Note: the PDK is modified. The flow below ran on IHP SG13G2 with a modified .lib file, in which the cells' delays, pin capacitances and power were randomly rescaled. The results are therefore not those of the original IHP SG13G2. The other PDK files (.lef, .gds, wire RC) are unchanged.

<file path="config.mk">
export PLATFORM = ihp-sg13g2
export DESIGN_NAME = shift_tx
export DESIGN_NICKNAME = d
export VERILOG_FILES = /design/src/rtl/shift_tx.sv
export SDC_FILE = /design/constraint.sdc
export NUM_CORES = 1
export LEC_CHECK = 0
export BUFFER_PORTS_ARGS = -buffer_cell sg13g2_buf_2
export CAP_MARGIN = 20
export CORE_MARGIN = 17
export CORE_UTILIZATION = 35
export DETAILED_ROUTE_END_ITERATION = 8
export LIB_FILES = /design/modified/sg13g2_stdcell_typ_1p20V_25C.lib
export PLACE_DENSITY_LB_ADDON = 0.15
export SLEW_MARGIN = 40
export SYNTH_ARGS = -nofsm -noshare
export SYNTH_HDL_FRONTEND = slang
export SYNTH_SLANG_ARGS = --single-unit
</file>
<file path="constraint.sdc">
create_clock -name clk -period 2.6 [get_ports clk]
set_clock_uncertainty 0.1 [all_clocks]
set_input_delay 0.52 -clock clk [delete_from_list [all_inputs] [get_ports clk]]
set_output_delay 0.52 -clock clk [all_outputs]
set_load 0.01 [all_outputs]
</file>
<file path="src/rtl/shift_tx.sv">
// Parallel-in/serial-out transmitter with a valid/ready word input and a shift_en bit strobe.
// Optional even-parity trailer bit is enabled by defining SHIFT_TX_PARITY_EN.
//
// state | meaning
// IDLE  | waiting for a word; load_ready high, line held at 0
// SHIFT | data bits on the line, one consumed per shift_en strobe
// PAR   | parity bit on the line (only with SHIFT_TX_PARITY_EN)
module shift_tx #(
    parameter int WIDTH = 10
) (
    input  logic             clk,
    input  logic             rst,
    input  logic [WIDTH-1:0] load_data,
    input  logic             load_valid,
    output logic             load_ready,
    input  logic             direction,
    input  logic             shift_en,
    output logic             serial_out,
    output logic             frame,
    output logic             done
);

    localparam int CNT_W = $clog2(WIDTH) + 1;
    localparam logic [CNT_W-1:0] LAST_BIT = CNT_W'(WIDTH - 1);

    typedef enum logic [1:0] {
        IDLE  = 2'd0,
`ifdef SHIFT_TX_PARITY_EN
        PAR   = 2'd2,
`endif
        SHIFT = 2'd1
    } state_t;

    state_t           state;
    state_t           state_nxt;
    logic [WIDTH-1:0] shreg;
    logic [CNT_W-1:0] bit_cnt;
    logic             dir_q;
    logic             done_q;
    logic             accept;
    logic             consume;
    logic             done_nxt;
`ifdef SHIFT_TX_PARITY_EN
    logic             par_q;
`endif

    always_ff @(posedge clk) begin
        if (rst) begin
            state <= IDLE;
        end else begin
            state <= state_nxt;
        end
    end

    always_comb begin
        state_nxt  = state;
        load_ready = 1'b0;
        frame      = 1'b0;
        serial_out = 1'b0;
        accept     = 1'b0;
        consume    = 1'b0;
        done_nxt   = 1'b0;
        case (state)
            IDLE: begin
                load_ready = 1'b1;
                if (load_valid) begin
                    accept    = 1'b1;
                    state_nxt = SHIFT;
                end
            end
            SHIFT: begin
                frame      = 1'b1;
                serial_out = dir_q ? shreg[WIDTH-1] : shreg[0];
                if (shift_en) begin
                    consume = 1'b1;
                    if (bit_cnt == LAST_BIT) begin
`ifdef SHIFT_TX_PARITY_EN
                        state_nxt = PAR;
`else
                        state_nxt = IDLE;
                        done_nxt  = 1'b1;
`endif
                    end
                end
            end
`ifdef SHIFT_TX_PARITY_EN
            PAR: begin
                frame      = 1'b1;
                serial_out = par_q;
                if (shift_en) begin
                    state_nxt = IDLE;
                    done_nxt  = 1'b1;
                end
            end
`endif
            default: state_nxt = IDLE;
        endcase
    end

    // Direction is latched at accept so a mid-frame change cannot scramble the word.
    always_ff @(posedge clk) begin
        if (rst) begin
            shreg   <= '0;
            bit_cnt <= '0;
            dir_q   <= 1'b0;
            done_q  <= 1'b0;
        end else begin
            done_q <= done_nxt;
            if (accept) begin
                shreg   <= load_data;
                bit_cnt <= '0;
                dir_q   <= direction;
            end else if (consume) begin
                shreg   <= dir_q ? {shreg[WIDTH-2:0], 1'b0} : {1'b0, shreg[WIDTH-1:1]};
                bit_cnt <= bit_cnt + CNT_W'(1);
            end
        end
    end

`ifdef SHIFT_TX_PARITY_EN
    always_ff @(posedge clk) begin
        if (rst) begin
            par_q <= 1'b0;
        end else if (accept) begin
            par_q <= ^load_data;
        end
    end
`endif

    assign done = done_q;

endmodule

</file>
<file path="ihp-sg13g2_excerpts/config.mk">
# Some lines of ihp-sg13g2/config.mk
# The design's config.mk overrides what is set with ?=.
export DONT_USE_CELLS += \
sg13g2_lgcp_1 \
sg13g2_sighold \
sg13g2_slgcp_1 \
sg13g2_dfrbp_2
export IO_PLACER_V ?= Metal2
export IO_PLACER_H ?= Metal3
export CORE_MARGIN ?= 17.5
export PLACE_DENSITY ?= 0.65
export MIN_ROUTING_LAYER    ?= Metal2
export MAX_ROUTING_LAYER    ?= Metal5
</file>
<file path="ihp-sg13g2_excerpts/tech.lef">
# Some lines of ihp-sg13g2/lef/sg13g2_tech.lef
LAYER Metal2
  TYPE ROUTING ;
  DIRECTION VERTICAL ;
  PITCH 0.48 ;
  WIDTH 0.20 ;
END Metal2
LAYER Metal3
  TYPE ROUTING ;
  DIRECTION HORIZONTAL ;
  PITCH 0.42 ;
  WIDTH 0.20 ;
END Metal3
LAYER Metal4
  TYPE ROUTING ;
  DIRECTION VERTICAL ;
  PITCH 0.48 ;
  WIDTH 0.20 ;
END Metal4
LAYER Metal5
  TYPE ROUTING ;
  DIRECTION HORIZONTAL ;
  PITCH 0.42 ;
  WIDTH 0.20 ;
END Metal5
# Some lines of ihp-sg13g2/lef/sg13g2_stdcell.lef
SITE CoreSite
  CLASS CORE ;
  SIZE 0.48 BY 3.78 ;
END CoreSite
</file>
<file path="ihp-sg13g2_excerpts/setRC.tcl">
# Some lines of ihp-sg13g2/setRC.tcl
# kohm/um and pF/um, for estimates until the routed wires are extracted.
set_layer_rc -layer Metal2 -resistance 2.53519E-03 -capacitance 1.69121E-04
set_layer_rc -layer Metal3 -resistance 1.54329E-03 -capacitance 1.82832E-04
set_layer_rc -layer Metal4 -resistance 6.31424E-04 -capacitance 1.66454E-04
set_layer_rc -layer Metal5 -resistance 6.84051E-04 -capacitance 8.57431E-05
set_wire_rc -signal -resistance 2.07259E-03 -capacitance 1.73072E-04
set_wire_rc -clock -resistance 2.48603E-03 -capacitance 1.44812E-04
</file>
<file path="ihp-sg13g2_excerpts/modified/cells.lib">
/* Modified .lib (not the original IHP SG13G2 values) */
/* An excerpt, not the whole library; the values are the modified ones that the flow read. Cells:
   for some kinds of gate, the type with the most total area after synthesis (run 1). Some cells of
   the worst setup path after synthesis (run 1) are included. Delay tables are given for some arcs
   of that path, cut to the rows and columns near its slews and loads. Where several tables fit an
   arc's edges, the slowest sets its delay; tables that set no delay on this path are left out.
   Further tables are examples, with their first few index points only. Other cells, attributes and
   tables are omitted. */
/* /design/modified/sg13g2_stdcell_typ_1p20V_25C.lib (modified) */
library (sg13g2_stdcell_typ_1p20V_25C) {
  delay_model : table_lookup;
  capacitive_load_unit (1,pf);
  leakage_power_unit : "1pW";
  time_unit : "1ns";
  voltage_unit : "1V";
  input_threshold_pct_fall : 50;
  input_threshold_pct_rise : 50;
  nom_voltage : 1.2;
  output_threshold_pct_fall : 50;
  output_threshold_pct_rise : 50;
  slew_lower_threshold_pct_fall : 20;
  slew_lower_threshold_pct_rise : 20;
  slew_upper_threshold_pct_fall : 80;
  slew_upper_threshold_pct_rise : 80;
  power_lut_template (POWER_7x7ds1) {
    variable_1 : input_transition_time;
    variable_2 : total_output_net_capacitance;
  }
  lu_table_template (TIMING_DELAY_7x7ds1) {
    variable_1 : input_net_transition;
    variable_2 : total_output_net_capacitance;
  }
  power_lut_template (passive_POWER_7x1ds1) {
    variable_1 : input_transition_time;
  }
  cell (sg13g2_a221oi_1) {
    area : 14.5152;
    cell_leakage_power : 89.9779;
    pin (Y) {
      direction : "output";
      function : "!((A1*A2)+(B1*B2)+C1)";
      timing () {
        related_pin : "A2";
        timing_sense : negative_unate;
        timing_type : combinational;
        when : "(A1 * B1 * !B2 * !C1)";
        cell_rise (TIMING_DELAY_7x7ds1) {
          index_1 ("0.0186, 0.0966");
          index_2 ("0.001, 0.0234");
          values ( \
            "0.179118, 0.480601", \
            "0.224821, 0.528203" \
          );
        }
      }
      internal_power () {
        related_pin : "C1";
        rise_power (POWER_7x7ds1) {
          index_1 ("0.0186, 0.0966, 0.174");
          index_2 ("0.001, 0.0234, 0.039");
          values ( \
            "0.0053117, 0.00575705, 0.00575854", \
            "0.00510748, 0.00541643, 0.00546573", \
            "0.00529932, 0.00542349, 0.00538091" \
          );
        }
      }
    }
    pin (A1) {
      direction : "input";
      capacitance : 0.00287755;
      rise_capacitance : 0.00285301;
      fall_capacitance : 0.00290209;
    }
    pin (A2) {
      direction : "input";
      capacitance : 0.0029124;
      rise_capacitance : 0.00295924;
      fall_capacitance : 0.00286556;
    }
    pin (B1) {
      direction : "input";
      capacitance : 0.00283679;
      rise_capacitance : 0.00282872;
      fall_capacitance : 0.00284486;
    }
    pin (B2) {
      direction : "input";
      capacitance : 0.00292997;
      rise_capacitance : 0.00299269;
      fall_capacitance : 0.00286726;
    }
    pin (C1) {
      direction : "input";
      capacitance : 0.00277022;
      rise_capacitance : 0.00284537;
      fall_capacitance : 0.00269508;
    }
  }
  cell (sg13g2_and2_1) {
    area : 9.072;
    cell_leakage_power : 75.6855;
    pin (X) {
      direction : "output";
      function : "(A*B)";
      timing () {
        related_pin : "A";
        timing_sense : positive_unate;
        timing_type : combinational;
        cell_rise (TIMING_DELAY_7x7ds1) {
          index_1 ("0.0186, 0.0966, 0.174");
          index_2 ("0.001, 0.0234");
          values ( \
            "0.0636456, 0.129679", \
            "0.0945477, 0.161515", \
            "0.114827, 0.182587" \
          );
        }
      }
    }
    pin (A) {
      direction : "input";
      capacitance : 0.00256799;
      rise_capacitance : 0.00256981;
      fall_capacitance : 0.00256615;
    }
    pin (B) {
      direction : "input";
      capacitance : 0.00256148;
      rise_capacitance : 0.00261539;
      fall_capacitance : 0.00250757;
    }
  }
  cell (sg13g2_buf_16) {
    area : 45.36;
    cell_leakage_power : 872.796;
    pin (X) {
      direction : "output";
      function : "A";
      timing () {
        related_pin : "A";
        timing_sense : positive_unate;
        timing_type : combinational;
        cell_rise (TIMING_DELAY_7x7ds1) {
          index_1 ("0.0186, 0.0966, 0.174");
          index_2 ("0.001, 0.3744, 0.624");
          values ( \
            "0.0688426, 0.159829, 0.214024", \
            "0.11514, 0.207594, 0.261675", \
            "0.145172, 0.240106, 0.293947" \
          );
        }
      }
    }
    pin (A) {
      direction : "input";
      capacitance : 0.0185844;
      rise_capacitance : 0.018896;
      fall_capacitance : 0.0182728;
    }
  }
  cell (sg13g2_buf_8) {
    area : 23.5872;
    pin (X) {
      direction : "output";
      function : "A";
      timing () {
        related_pin : "A";
        timing_sense : positive_unate;
        timing_type : combinational;
        cell_rise (TIMING_DELAY_7x7ds1) {
          index_1 ("0.0966, 0.174");
          index_2 ("0.001, 0.1872");
          values ( \
            "0.115225, 0.206265", \
            "0.145479, 0.238935" \
          );
        }
      }
    }
    pin (A) {
      direction : "input";
      capacitance : 0.0093367;
      rise_capacitance : 0.00949265;
      fall_capacitance : 0.00918076;
    }
  }
  cell (sg13g2_dfrbpq_1) {
    area : 48.9888;
    cell_leakage_power : 209.312;
    pin (Q) {
      direction : "output";
      function : "IQ";
      timing () {
        related_pin : "CLK";
        timing_sense : non_unate;
        timing_type : rising_edge;
        cell_rise (TIMING_DELAY_7x7ds1) {
          index_1 ("0.0186, 0.0966, 0.174");
          index_2 ("0.001, 0.0234");
          values ( \
            "0.237594, 0.336765", \
            "0.294702, 0.394747", \
            "0.333719, 0.43358" \
          );
        }
      }
    }
    pin (CLK) {
      direction : "input";
      capacitance : 0.00318513;
      rise_capacitance : 0.00341475;
      fall_capacitance : 0.00291724;
      internal_power () {
        rise_power (passive_POWER_7x1ds1) {
          index_1 ("0.0186, 0.0966, 0.174");
          values ( \
            "0.0162388, 0.0156709, 0.0157097" \
          );
        }
      }
    }
    pin (D) {
      direction : "input";
      capacitance : 0.00163256;
      rise_capacitance : 0.00162096;
      fall_capacitance : 0.00164418;
    }
    pin (RESET_B) {
      direction : "input";
      capacitance : 0.00584966;
      rise_capacitance : 0.00586108;
      fall_capacitance : 0.00584014;
    }
    ff (IQ,IQN) {
      clear : "RESET_B'";
      clocked_on : "CLK";
      next_state : "D";
    }
  }
  cell (sg13g2_inv_1) {
    area : 5.4432;
    cell_leakage_power : 34.0217;
    pin (Y) {
      direction : "output";
      function : "!(A)";
      timing () {
        related_pin : "A";
        timing_sense : negative_unate;
        timing_type : combinational;
        cell_rise (TIMING_DELAY_7x7ds1) {
          index_1 ("0.0186, 0.0966, 0.174");
          index_2 ("0.001, 0.0234");
          values ( \
            "0.0240607, 0.0993294", \
            "0.0466051, 0.149033", \
            "0.0578674, 0.188405" \
          );
        }
      }
    }
    pin (A) {
      direction : "input";
      capacitance : 0.00255203;
      rise_capacitance : 0.00259809;
      fall_capacitance : 0.00250598;
    }
  }
  cell (sg13g2_mux2_1) {
    area : 18.144;
    pin (X) {
      direction : "output";
      function : "(!S*A0)+(S*A1)";
      timing () {
        related_pin : "S";
        timing_sense : negative_unate;
        timing_type : combinational;
        when : "(A0 * !A1)";
        cell_fall (TIMING_DELAY_7x7ds1) {
          index_1 ("0.0186, 0.0966, 0.174");
          index_2 ("0.001, 0.0234");
          values ( \
            "0.205138, 0.302932", \
            "0.254548, 0.352236", \
            "0.286034, 0.383546" \
          );
        }
      }
    }
    pin (A0) {
      direction : "input";
      capacitance : 0.00330885;
      rise_capacitance : 0.00335938;
      fall_capacitance : 0.00325832;
    }
    pin (A1) {
      direction : "input";
      capacitance : 0.00343269;
      rise_capacitance : 0.00348301;
      fall_capacitance : 0.00338236;
    }
    pin (S) {
      direction : "input";
      capacitance : 0.00600987;
      rise_capacitance : 0.00606494;
      fall_capacitance : 0.0059548;
    }
  }
  cell (sg13g2_mux2_2) {
    area : 19.9584;
    cell_leakage_power : 219.597;
    pin (X) {
      direction : "output";
      function : "(!S*A0)+(S*A1)";
      internal_power () {
        related_pin : "S";
        rise_power (POWER_7x7ds1) {
          index_1 ("0.0186, 0.0966, 0.174");
          index_2 ("0.001, 0.0468");
          values ( \
            "0.0256648, 0.0272066", \
            "0.0255996, 0.0270324", \
            "0.025717, 0.0267122" \
          );
        }
      }
    }
    pin (A0) {
      direction : "input";
      capacitance : 0.00329878;
      rise_capacitance : 0.00334574;
      fall_capacitance : 0.00325179;
    }
    pin (A1) {
      direction : "input";
      capacitance : 0.00342157;
      rise_capacitance : 0.00346871;
      fall_capacitance : 0.00337444;
    }
    pin (S) {
      direction : "input";
      capacitance : 0.00600019;
      rise_capacitance : 0.00605543;
      fall_capacitance : 0.00594494;
    }
  }
  cell (sg13g2_nand2_1) {
    area : 7.2576;
    cell_leakage_power : 58.4968;
    pin (Y) {
      direction : "output";
      function : "!(A*B)";
      timing () {
        related_pin : "A";
        timing_sense : negative_unate;
        timing_type : combinational;
        cell_rise (TIMING_DELAY_7x7ds1) {
          index_1 ("0.0186, 0.0966, 0.174");
          index_2 ("0.001, 0.0234, 0.039");
          values ( \
            "0.0243083, 0.0929405, 0.139203", \
            "0.046765, 0.138579, 0.186491", \
            "0.0579719, 0.17474, 0.228374" \
          );
        }
      }
    }
    pin (A) {
      direction : "input";
      capacitance : 0.00337654;
      rise_capacitance : 0.00342534;
      fall_capacitance : 0.00332774;
    }
    pin (B) {
      direction : "input";
      capacitance : 0.0034844;
      rise_capacitance : 0.00362236;
      fall_capacitance : 0.00334643;
    }
  }
  cell (sg13g2_nor2b_2) {
    area : 12.7008;
    pin (Y) {
      direction : "output";
      function : "!(A+!B_N)";
      timing () {
        related_pin : "B_N";
        timing_sense : positive_unate;
        timing_type : combinational;
        cell_rise (TIMING_DELAY_7x7ds1) {
          index_1 ("0.0186, 0.0966");
          index_2 ("0.001, 0.0468");
          values ( \
            "0.133547, 0.363769", \
            "0.198193, 0.428616" \
          );
        }
      }
    }
    pin (A) {
      direction : "input";
      capacitance : 0.00499105;
      rise_capacitance : 0.00512862;
      fall_capacitance : 0.00485349;
    }
    pin (B_N) {
      direction : "input";
      capacitance : 0.00235881;
      rise_capacitance : 0.00239802;
      fall_capacitance : 0.00231961;
    }
  }
  cell (sg13g2_nor3_1) {
    area : 9.072;
    cell_leakage_power : 51.3454;
    pin (Y) {
      direction : "output";
      function : "!(A+B+C)";
    }
    pin (A) {
      direction : "input";
      capacitance : 0.00264966;
      rise_capacitance : 0.00261371;
      fall_capacitance : 0.0026856;
    }
    pin (B) {
      direction : "input";
      capacitance : 0.00265959;
      rise_capacitance : 0.00265113;
      fall_capacitance : 0.00266805;
    }
    pin (C) {
      direction : "input";
      capacitance : 0.00255091;
      rise_capacitance : 0.00261904;
      fall_capacitance : 0.00248278;
    }
  }
  cell (sg13g2_o21ai_1) {
    area : 9.072;
    cell_leakage_power : 107.644;
    pin (Y) {
      direction : "output";
      function : "!((A1+A2)*B1)";
      timing () {
        related_pin : "A1";
        timing_sense : negative_unate;
        timing_type : combinational;
        cell_rise (TIMING_DELAY_7x7ds1) {
          index_1 ("0.0186, 0.0966, 0.174");
          index_2 ("0.001, 0.0234");
          values ( \
            "0.0614942, 0.205737", \
            "0.0877204, 0.235549", \
            "0.104773, 0.261064" \
          );
        }
      }
    }
    pin (A1) {
      direction : "input";
      capacitance : 0.00296696;
      rise_capacitance : 0.00304848;
      fall_capacitance : 0.00288545;
    }
    pin (A2) {
      direction : "input";
      capacitance : 0.00293973;
      rise_capacitance : 0.00310424;
      fall_capacitance : 0.00277522;
    }
    pin (B1) {
      direction : "input";
      capacitance : 0.00282447;
      rise_capacitance : 0.00290367;
      fall_capacitance : 0.00274528;
    }
  }
  cell (sg13g2_tiehi) {
    area : 7.2576;
    cell_leakage_power : 34.8397;
    pin (L_HI) {
      direction : "output";
      function : "1";
    }
  }
  cell (sg13g2_xnor2_1) {
    area : 14.5152;
    cell_leakage_power : 81.8021;
    pin (Y) {
      direction : "output";
      function : "!(A^B)";
      timing () {
        related_pin : "A";
        timing_sense : non_unate;
        timing_type : combinational;
        cell_rise (TIMING_DELAY_7x7ds1) {
          index_1 ("0.0186, 0.0966");
          index_2 ("0.001, 0.0234");
          values ( \
            "0.0505884, 0.173366", \
            "0.0762022, 0.203282" \
          );
        }
      }
    }
    pin (A) {
      direction : "input";
      capacitance : 0.00579044;
      rise_capacitance : 0.00582463;
      fall_capacitance : 0.00575626;
    }
    pin (B) {
      direction : "input";
      capacitance : 0.00524096;
      rise_capacitance : 0.0052629;
      fall_capacitance : 0.00521902;
    }
  }
}
</file>
The following results are with the modified .lib, not the original.
======== The excerpt's cells in the synthesized netlist (run 1) ========
cells by type
  cell type                      number  total area (µm²)
  dfrbpq_1                       18      881.8
  mux2_2                         6       119.8
  a221oi_1                       8       116.1
  inv_1                          19      103.4
  nand2_1                        14      101.6
  mux2_1                         4       72.6
  nor3_1                         7       63.5
  buf_16                         1       45.4
  xnor2_1                        2       29.0
  and2_1                         3       27.2
  buf_8                          1       23.6
  o21ai_1                        2       18.1
  nor2b_2                        1       12.7
  tiehi                          1       7.3
  types not in the excerpt (10)  27      259.4
  all cells                      114     1881.5

======== Cell delays on the worst setup path before layout (run 1) ========
Ideal clock, no wire load.
start of the path
  path kind ............................... input to register
  arrival at the input port ............... 0.5200 ns
arc by arc
  cell type  pins      edges         input transition (ns)  load (pF)  cell delay (ns)
  nor2b_2    B_N -> Y  rise -> rise  0.0000                 0.0095     0.1608
  buf_8      A -> X    rise -> rise  0.1372                 0.0552     0.1580
  buf_16     A -> X    rise -> rise  0.0556                 0.0346     0.0991
  mux2_1     S -> X    rise -> fall  0.0299                 0.0029     0.2204
  a221oi_1   A2 -> Y   fall -> rise  0.0517                 0.0016     0.2069
at the end point
  arrival time ............................ 1.3652 ns
  required time ........................... 2.2639 ns
  slack ................................... 0.8987 ns

The following results are with the modified .lib, not the original.
==> run summary, run 1 <==
The largest fanout on the critical path is 8. The worst setup path is captured at a register. The synthesized-area fraction occupied by and/or/nand/nor cells came out at 16.39%. The critical path class is in2reg. Hold repair after CTS inserted 0 buffers. The clock sink count is 18. The detail-routed via count per cell came out at roughly 5.4. For this run, the register share of the synthesized area comes to a little under half. The number of antenna violations at the first check in global routing is 0. In the final layout, the share of cells above drive strength 1 is about a fifth. The number of setup buffers added after CTS is 0. After synthesis, the largest family of logic cells by area is simple AND/OR/NAND/NOR gates.

The synthesized-area fraction occupied by ao, oa, aoi and oai cells came out at 13.50%. The total half-perimeter wirelength after legalization and detailed placement came out at ~2500 µm. The largest net degree at the start of global routing is 9. The startpoint type of the worst setup path is a primary input. The count of placed standard cells including taps came out at 153. The worst slew margin relative to its limit is between 80 and 90%. The number of cells upsized or downsized after cts came out at 0.

The average cell area after synthesis is ~17 µm². Synthesis inferred 18 register bits. The growth of design area from synthesis to finish is 18.80%. The number of instances on the worst hold path is 2.

The fraction of synthesized area in multiplexers is 10.22%. The TritonCTS clock tree is built. The number of max-fanout violations in the final report came to 0. The detailed router used layers up to and including Metal4. The static leakage is roughly 110 nW. Setup repair after global routing left no endpoint under its margin.

TritonCTS created 5 clock buffers. Sorting the synthesized cells by area gives the leading types as sg13g2_dfrbpq_1, sg13g2_mux2_2, sg13g2_a221oi_1. The Metal4 routed wirelength came out at between 80 and 90 µm. Synthesis produced between 100 and 150 cells.

The max-capacitance violation count is 0. The routed layout has between 800 and 900 vias. The peak supply drop is roughly 2.5 mV. The number of nets with antenna violations after detailed routing is 0. The via count of the first global-routing pass came out at around 900. For this configuration, the core starts out at a cell density of between 30% and 40%. The number of nets at the end of the flow is about 180. The number of tap cells inserted came out at 0. The antenna diode count is 0. The worst endpoint required time came out at about 2500 ps. The core box area came out at around 5000 µm². The floorplan die height came out at about 110 µm. Of all cell types, the one taking the most synthesized area is sg13g2_dfrbpq_1. The most used flip-flop cell after synthesis is sg13g2_dfrbpq_1. The total power divided by cell area came out at between 300 and 400 nW/µm². The total negative slack came out at 0 ps. The worst hold slack came out at 390.6 ps. For this run, the top clock speed supported by timing is 514.4 MHz. The run finished with clean final reports.

In this run the worst hold path is classified as in2reg. The number of pins exceeding their max-slew limit in the final report came out at 0. The routed design has between 3000 and 4000 µm of wire. Global routing consumed, over all layers together, under 10% of the routing resources. The die width is 107.3 µm.

Buffers placed on the I/O ports in this run total 18. The overall overflow remaining after global route is 0. The die covers 11,520 µm². For this block, wires on Metal2 add up to 1592 µm. In this run the core area contains 18 standard-cell rows. For this run, the detailed router's first-pass iteration total came to 4. The violation count after the first detailed-routing iteration is 27. The xor and xnor area share after synthesis came out at 2.314%. The netlist area before placement came out at between 1500 and 2000 µm². The clock latency on the worst-skew pair is ~240 ps. After the flow finishes, the layout carries non-filler instances totaling 160.

The Metal3 wire length is between 1500 and 2000 µm. After detailed routing, the number of remaining DRC violations is 0. In this run the count of I/O pins placed on the die edge is 19.

The first-pass GRT wire length is 5256 µm. The slew of the pin with the lowest slew margin came out at approximately 350 ps. The final worst setup slack is roughly 660 ps.

The root buffer selected by CTS is sg13g2_buf_4. The congestion estimate from routability-driven global placement came to between 0.4 and 0.5. The final critical-path required period is 1944 ps. The depth of the CTS H-tree is 2. The share of the clock period used by the worst path after layout came out at approximately three quarters. The number of cell instances on the worst register-to-register path came out at 4.

The number of setup violations in the final report is 0. The top cell type by area accounts for 46.87% of the synthesized area. At the worst endpoint, the arrival time is roughly 1800 ps.

The longest clock path from root to sink contains 2 buffers. After synthesis, the most frequently instantiated cells are sg13g2_inv_1, sg13g2_dfrbpq_1, sg13g2_nand2_1. Clock-pin slew was measured on the worst setup and hold paths at around 60 ps. Power comes to 0.0008804 W.

In the post-synthesis netlist, the cell with the most instances is sg13g2_inv_1. Timing analysis after detailed placement gives a worst setup slack of approximately 410 ps. The average wire per cell in the routed design came out at roughly 20 µm.

The count of final hold-check violations is 0. The number of warnings issued by yosys is 1. After synthesis, the netlist uses 24 different library cells.
-- power breakdown --
group / internal [W] / switching, W / total, W
clock network: 0.000144 / 0.0000697 / 0.000214
logic: 0.0000521 / 0.0000318 / 0.0000840
registers: 0.000575 / 0.00000797 / 0.000583
-- metrics by stage --
step / utilization, % / area, µm²
floorplan: - / 2005
global placement: 43.20 / 2145
detailed placement: 43.20 / 2145
CTS: 45.03 / 2235
global route: 45.03 / 2235
finish: 45.03 / 2235
-- path summary, 6_finish.rpt --
kind | start | end | slack, ps
hold reg to reg | bit_cnt[0]$_SDFFE_PP0P_ | bit_cnt[0]$_SDFFE_PP0P_ | 410
setup reg to reg | state[0]$_SDFFE_PP0P_ | shreg[4]$_SDFFE_PP0P_ | 800
setup / recovery | load_valid | shreg[4]$_SDFFE_PP0P_ | 660
hold / removal | rst | bit_cnt[1]$_SDFFE_PP0P_ | 390
-- cells in the final DEF, fill, tap and decap left out, types with 6 or more instances in the layout --
cell type / count
sg13g2_nand2_1: 14
sg13g2_buf_2: 21
sg13g2_tiehi: 18
sg13g2_buf_1: 8
sg13g2_inv_1: 19
sg13g2_a21oi_1: 12
sg13g2_a221oi_1: 8
sg13g2_nor3_1: 7
sg13g2_dfrbpq_1: 18
sg13g2_mux2_2: 6
-- layer usage --
| metal | track usage, % | vias up |
|---|---|---|
| Metal3 | 7.787 | 15 |
| Metal2 | 9.583 | 367 |
| Metal4 | 0 | 0 |
| Metal5 | 0 | - |
| Metal1 | - | 476 |
-- cell type report --
type | count | area (µm²)
repair buffers | 27 | 230.4
fillers | 309 | 2729
tie cells | 18 | 130.6
clock buffers | 7 | 90.72
flip-flops and latches | 18 | 881.8
multi-input cells | 71 | 798.3
inverters | 19 | 103.4
-- critical path, cell delays in order --
cell	delay, ps
sg13g2_buf_2	80
sg13g2_nor2b_2	360
sg13g2_buf_2	300
sg13g2_mux2_2	320
sg13g2_a221oi_1	250
-- state kept, by name, indices dropped and copies added (netlist names) --
register,cells
bit_cnt,5
state,1
dir_q,1
shreg,10
done,1
-- cells by family (layout without fill, tap and decap cells) --
kind of cell | count (synthesis) | count (layout)
buf+inv | 24 | 53
compound gates | 23 | 23
flops | 18 | 18
mux | 10 | 10
simple gates | 35 | 35
xor+xnor | 3 | 3
other cells | 1 | 18
(Power assumes the default switching activity.)
==> run 2: changes to the inputs <==
==> constraint.sdc (replaced) <==
create_clock -name clk -period 1.9 [get_ports clk]
set_clock_uncertainty 0.1 [all_clocks]
set_input_delay 0.38 -clock clk [delete_from_list [all_inputs] [get_ports clk]]
set_output_delay 0.38 -clock clk [all_outputs]
set_load 0.01 [all_outputs]
The following results are with the modified .lib, not the original.
==> run 2 against run 1 <==
Compared with the run above:
- highest routed layer unchanged
- global-route usage increased by 0.52 points
- count of clock-buffer cells in the layout is the same
- setup slack got worse by 420 ps
- first-iteration DRC count increased by 85%
==> run summary, run 2 (same netlist as run 1, synthesis figures left out) <==
The largest net degree at the start of global routing is 9 (unchanged). Derived from the worst setup path, the maximum achievable clock frequency is approximately 600 MHz. The worst reg2reg path endpoint is shreg[7]$_SDFFE_PP0P_. The number of cells in the finished layout apart from fillers came out at 163 (+1.9%). TritonCTS built the clock tree. The largest registers in the layout are shreg: 10 flops, bit_cnt: 5 flops.

The overall die area came out at 11,520 µm² (unchanged). For the finished layout, the period the worst path requires is about 1700 ps. The total power divided by cell area is 537.7 nW/µm² (+37%). The number of max-fanout violations in the final report is 0 (unchanged). The arrival time at the worst endpoint is 1560 ps (-270 ps). The buffer and inverter count on the worst path was 1 (-1). The setup slack at placement is 104.5 ps (-305.2 ps). The worst slew margin relative to its limit came out at 86.29% (+0.37 points). The critical path class is reg2reg. Broken down by cell family, the worst path's largest delay share belongs to flip-flops. The share of post-route cells with drive strength above 1 came to 20.25% (-0.38 points). The initial core utilization was 37.90% (unchanged). The static leakage came out at 104.0 nW (-1.8%).

Dividing the final minimum period by the clock period gives approximately 88%. The number of CTS-inserted buffers came out at 5 (unchanged). The overall overflow remaining after global route is 0 (unchanged).

The worst setup path is launched from a register. The number of pins exceeding their max-slew limit in the final report came out at 0 (unchanged). The total routed wirelength is 3540 µm (+7.7%). The total half-perimeter wirelength after legalization and detailed placement was 2744 µm (+7.9%). The buffer levels on the longest clock path came out at 2 (unchanged). CTS placed an instance of sg13g2_buf_4 at the clock tree root.

The depth of the CTS H-tree came out at 2 (unchanged). The worst register-to-register path begins at state[0]$_SDFFE_PP0P_. The number of buffers added to fix hold violations after cts came out at 0 (unchanged). The total negative slack is 0 ps (unchanged). The core box area is 4964 µm² (unchanged). The worst setup path endpoint is shreg[7]$_SDFFE_PP0P_. The number of buffer cells added on primary ports is 18 (unchanged).

The final worst setup slack is 232.3 ps (-423.6 ps). The number of setup violations in the final report came out at 0 (unchanged). The site row count was 18 (unchanged).

The filler cell count in the final layout came out at 321 (+3.9%). The number of top-level pins came out at 19 (unchanged). The register with the most flip-flops is shreg. The violation count after the first detailed-routing iteration was 50 (+85%).

The final estimated routing congestion in global placement came to 0.4717 (+0.17%). The library cells used most frequently in the layout, excluding fill and tap cells, are sg13g2_buf_2, sg13g2_inv_1, sg13g2_dfrbpq_1, sg13g2_tiehi, sg13g2_nand2_1. The critical path startpoint is state[0]$_SDFFE_PP0P_.

The number of setup buffers added after CTS is 0 (unchanged). The area growth from synthesis to layout is 19.96%. The floorplan die height came out at 107.3 µm (unchanged). The first-pass iteration count of the detailed router came out at 4 (unchanged). The first-pass GRT wire length came to 5767 µm (+9.7%). The post-detailed-route DRC marker count was 0 (unchanged). The most common cell after layout, fill and taps aside is sg13g2_buf_2. The number of nets with antenna violations after detailed routing was 0 (unchanged).

The largest fanout on the critical path is 8 (unchanged). The kind of path behind the tightest hold check is in2reg. The register-to-register setup slack was 230 ps (-570 ps). The count of placed standard cells including taps is 156 (+2.0%). The critical path goes through nor2b_2 -> buf_2 -> mux2_1 -> a221oi_1. The slowest stage of the critical path belongs to the cell sg13g2_dfrbpq_1. The number of tap cells inserted came out at 0 (unchanged). The highest cell delay on the worst timing path came out at 380 ps (+20 ps). The number of antenna violations at the first check in global routing is 0 (unchanged).

The clock latency on the worst-skew pair is 250 ps (about the same). STA classifies the critical path endpoint as a register. The detail-routed via count per cell came out at 5.399 (+0.68%). The slew of the pin with the lowest slew margin came out at 343.9 ps (-9.325 ps). The overall global routing resource usage was 4.815% (+0.52 points). The average wire per cell in the routed design came to 21.72 µm (+5.7%). The peak supply drop came out at 2.046 mV (-18%). The number of cells upsized or downsized after cts came to 0 (unchanged). The number of flip-flops under the largest register name came to 10 (unchanged).

The via count of the first global-routing pass is 944 (+4.5%). The count of final hold-check violations came to 0 (unchanged). The number of cell instances on the worst register-to-register path came to 4 (unchanged). The antenna diode count came out at 0 (unchanged). The number of nets at the end of the flow is 178 (+1.7%). The die width came out at 107.3 µm (unchanged).

The max-capacitance violation count is 0 (unchanged). The clock transition time at the flip-flop clock pins of the worst setup and hold paths is 50 ps (about the same). The number of vias in the routed layout is 880 (+2.6%). The worst hold slack came out at 253.2 ps (-137.4 ps). The worst endpoint required time is 1800 ps (-690 ps). The count of cell instances traversed by the critical path came out at 4 (-1). The run finished with clean final reports. The clock sink count is 18 (unchanged). Setup repair after global routing left no endpoint under its margin.
[run 2: power by group]
part	internal, W	switching, W	total (W)
sequential	0.000786	0.0000115	0.000798
combinational	0.0000732	0.0000451	0.000118
clock	0.000197	0.000101	0.000298
total	0.00106	0.000157	0.00121
[run 2: stage by stage]
step | power (W) | utilization (%) | cell area [µm²]
after global routing | 0.001252 | 45.47 | 2257
after detailed placement | 0.0009262 | 43.64 | 2166
after CTS | 0.001222 | 45.47 | 2257
after floorplan | 0.0008979 | - | 2005
after global placement | 0.0009237 | 43.64 | 2166
final | 0.001214 | 45.47 | 2257
[run 2: final cells by class]
class | instances | area, µm² | share of cell area, %
flip-flops and latches | 18 | 881.8 | 39.07
multi-input cells | 71 | 798.3 | 35.37
repair buffers | 30 | 252.2 | 11.17
tie cells | 18 | 130.6 | 5.788
inverters | 19 | 103.4 | 4.582
clock buffers | 7 | 90.72 | 4.019
[run 2: layer usage]
metal | track usage (%) | up-vias | wire length (µm)
Metal5 | 0 | - | 0
Metal4 | 0 | 0 | 26
Metal3 | 7.528 | 6 | 1582
Metal2 | 12.31 | 392 | 1931
Metal1 | - | 482 | -
[run 2: worst min path at each step]
stage                                  startpoint                      end  slack, ps  cells after the start
after global placement      shreg[3]$_SDFFE_PP0P_    shreg[2]$_SDFFE_PP0P_        380                      2
after global routing                          rst  bit_cnt[1]$_SDFFE_PP0P_        260                      2
final                                         rst  bit_cnt[1]$_SDFFE_PP0P_        250                      2
after floorplan           bit_cnt[0]$_SDFFE_PP0P_  bit_cnt[0]$_SDFFE_PP0P_        350                      2
after CTS                                     rst  bit_cnt[1]$_SDFFE_PP0P_        250                      2
after detailed placement    shreg[3]$_SDFFE_PP0P_    shreg[2]$_SDFFE_PP0P_        390                      2
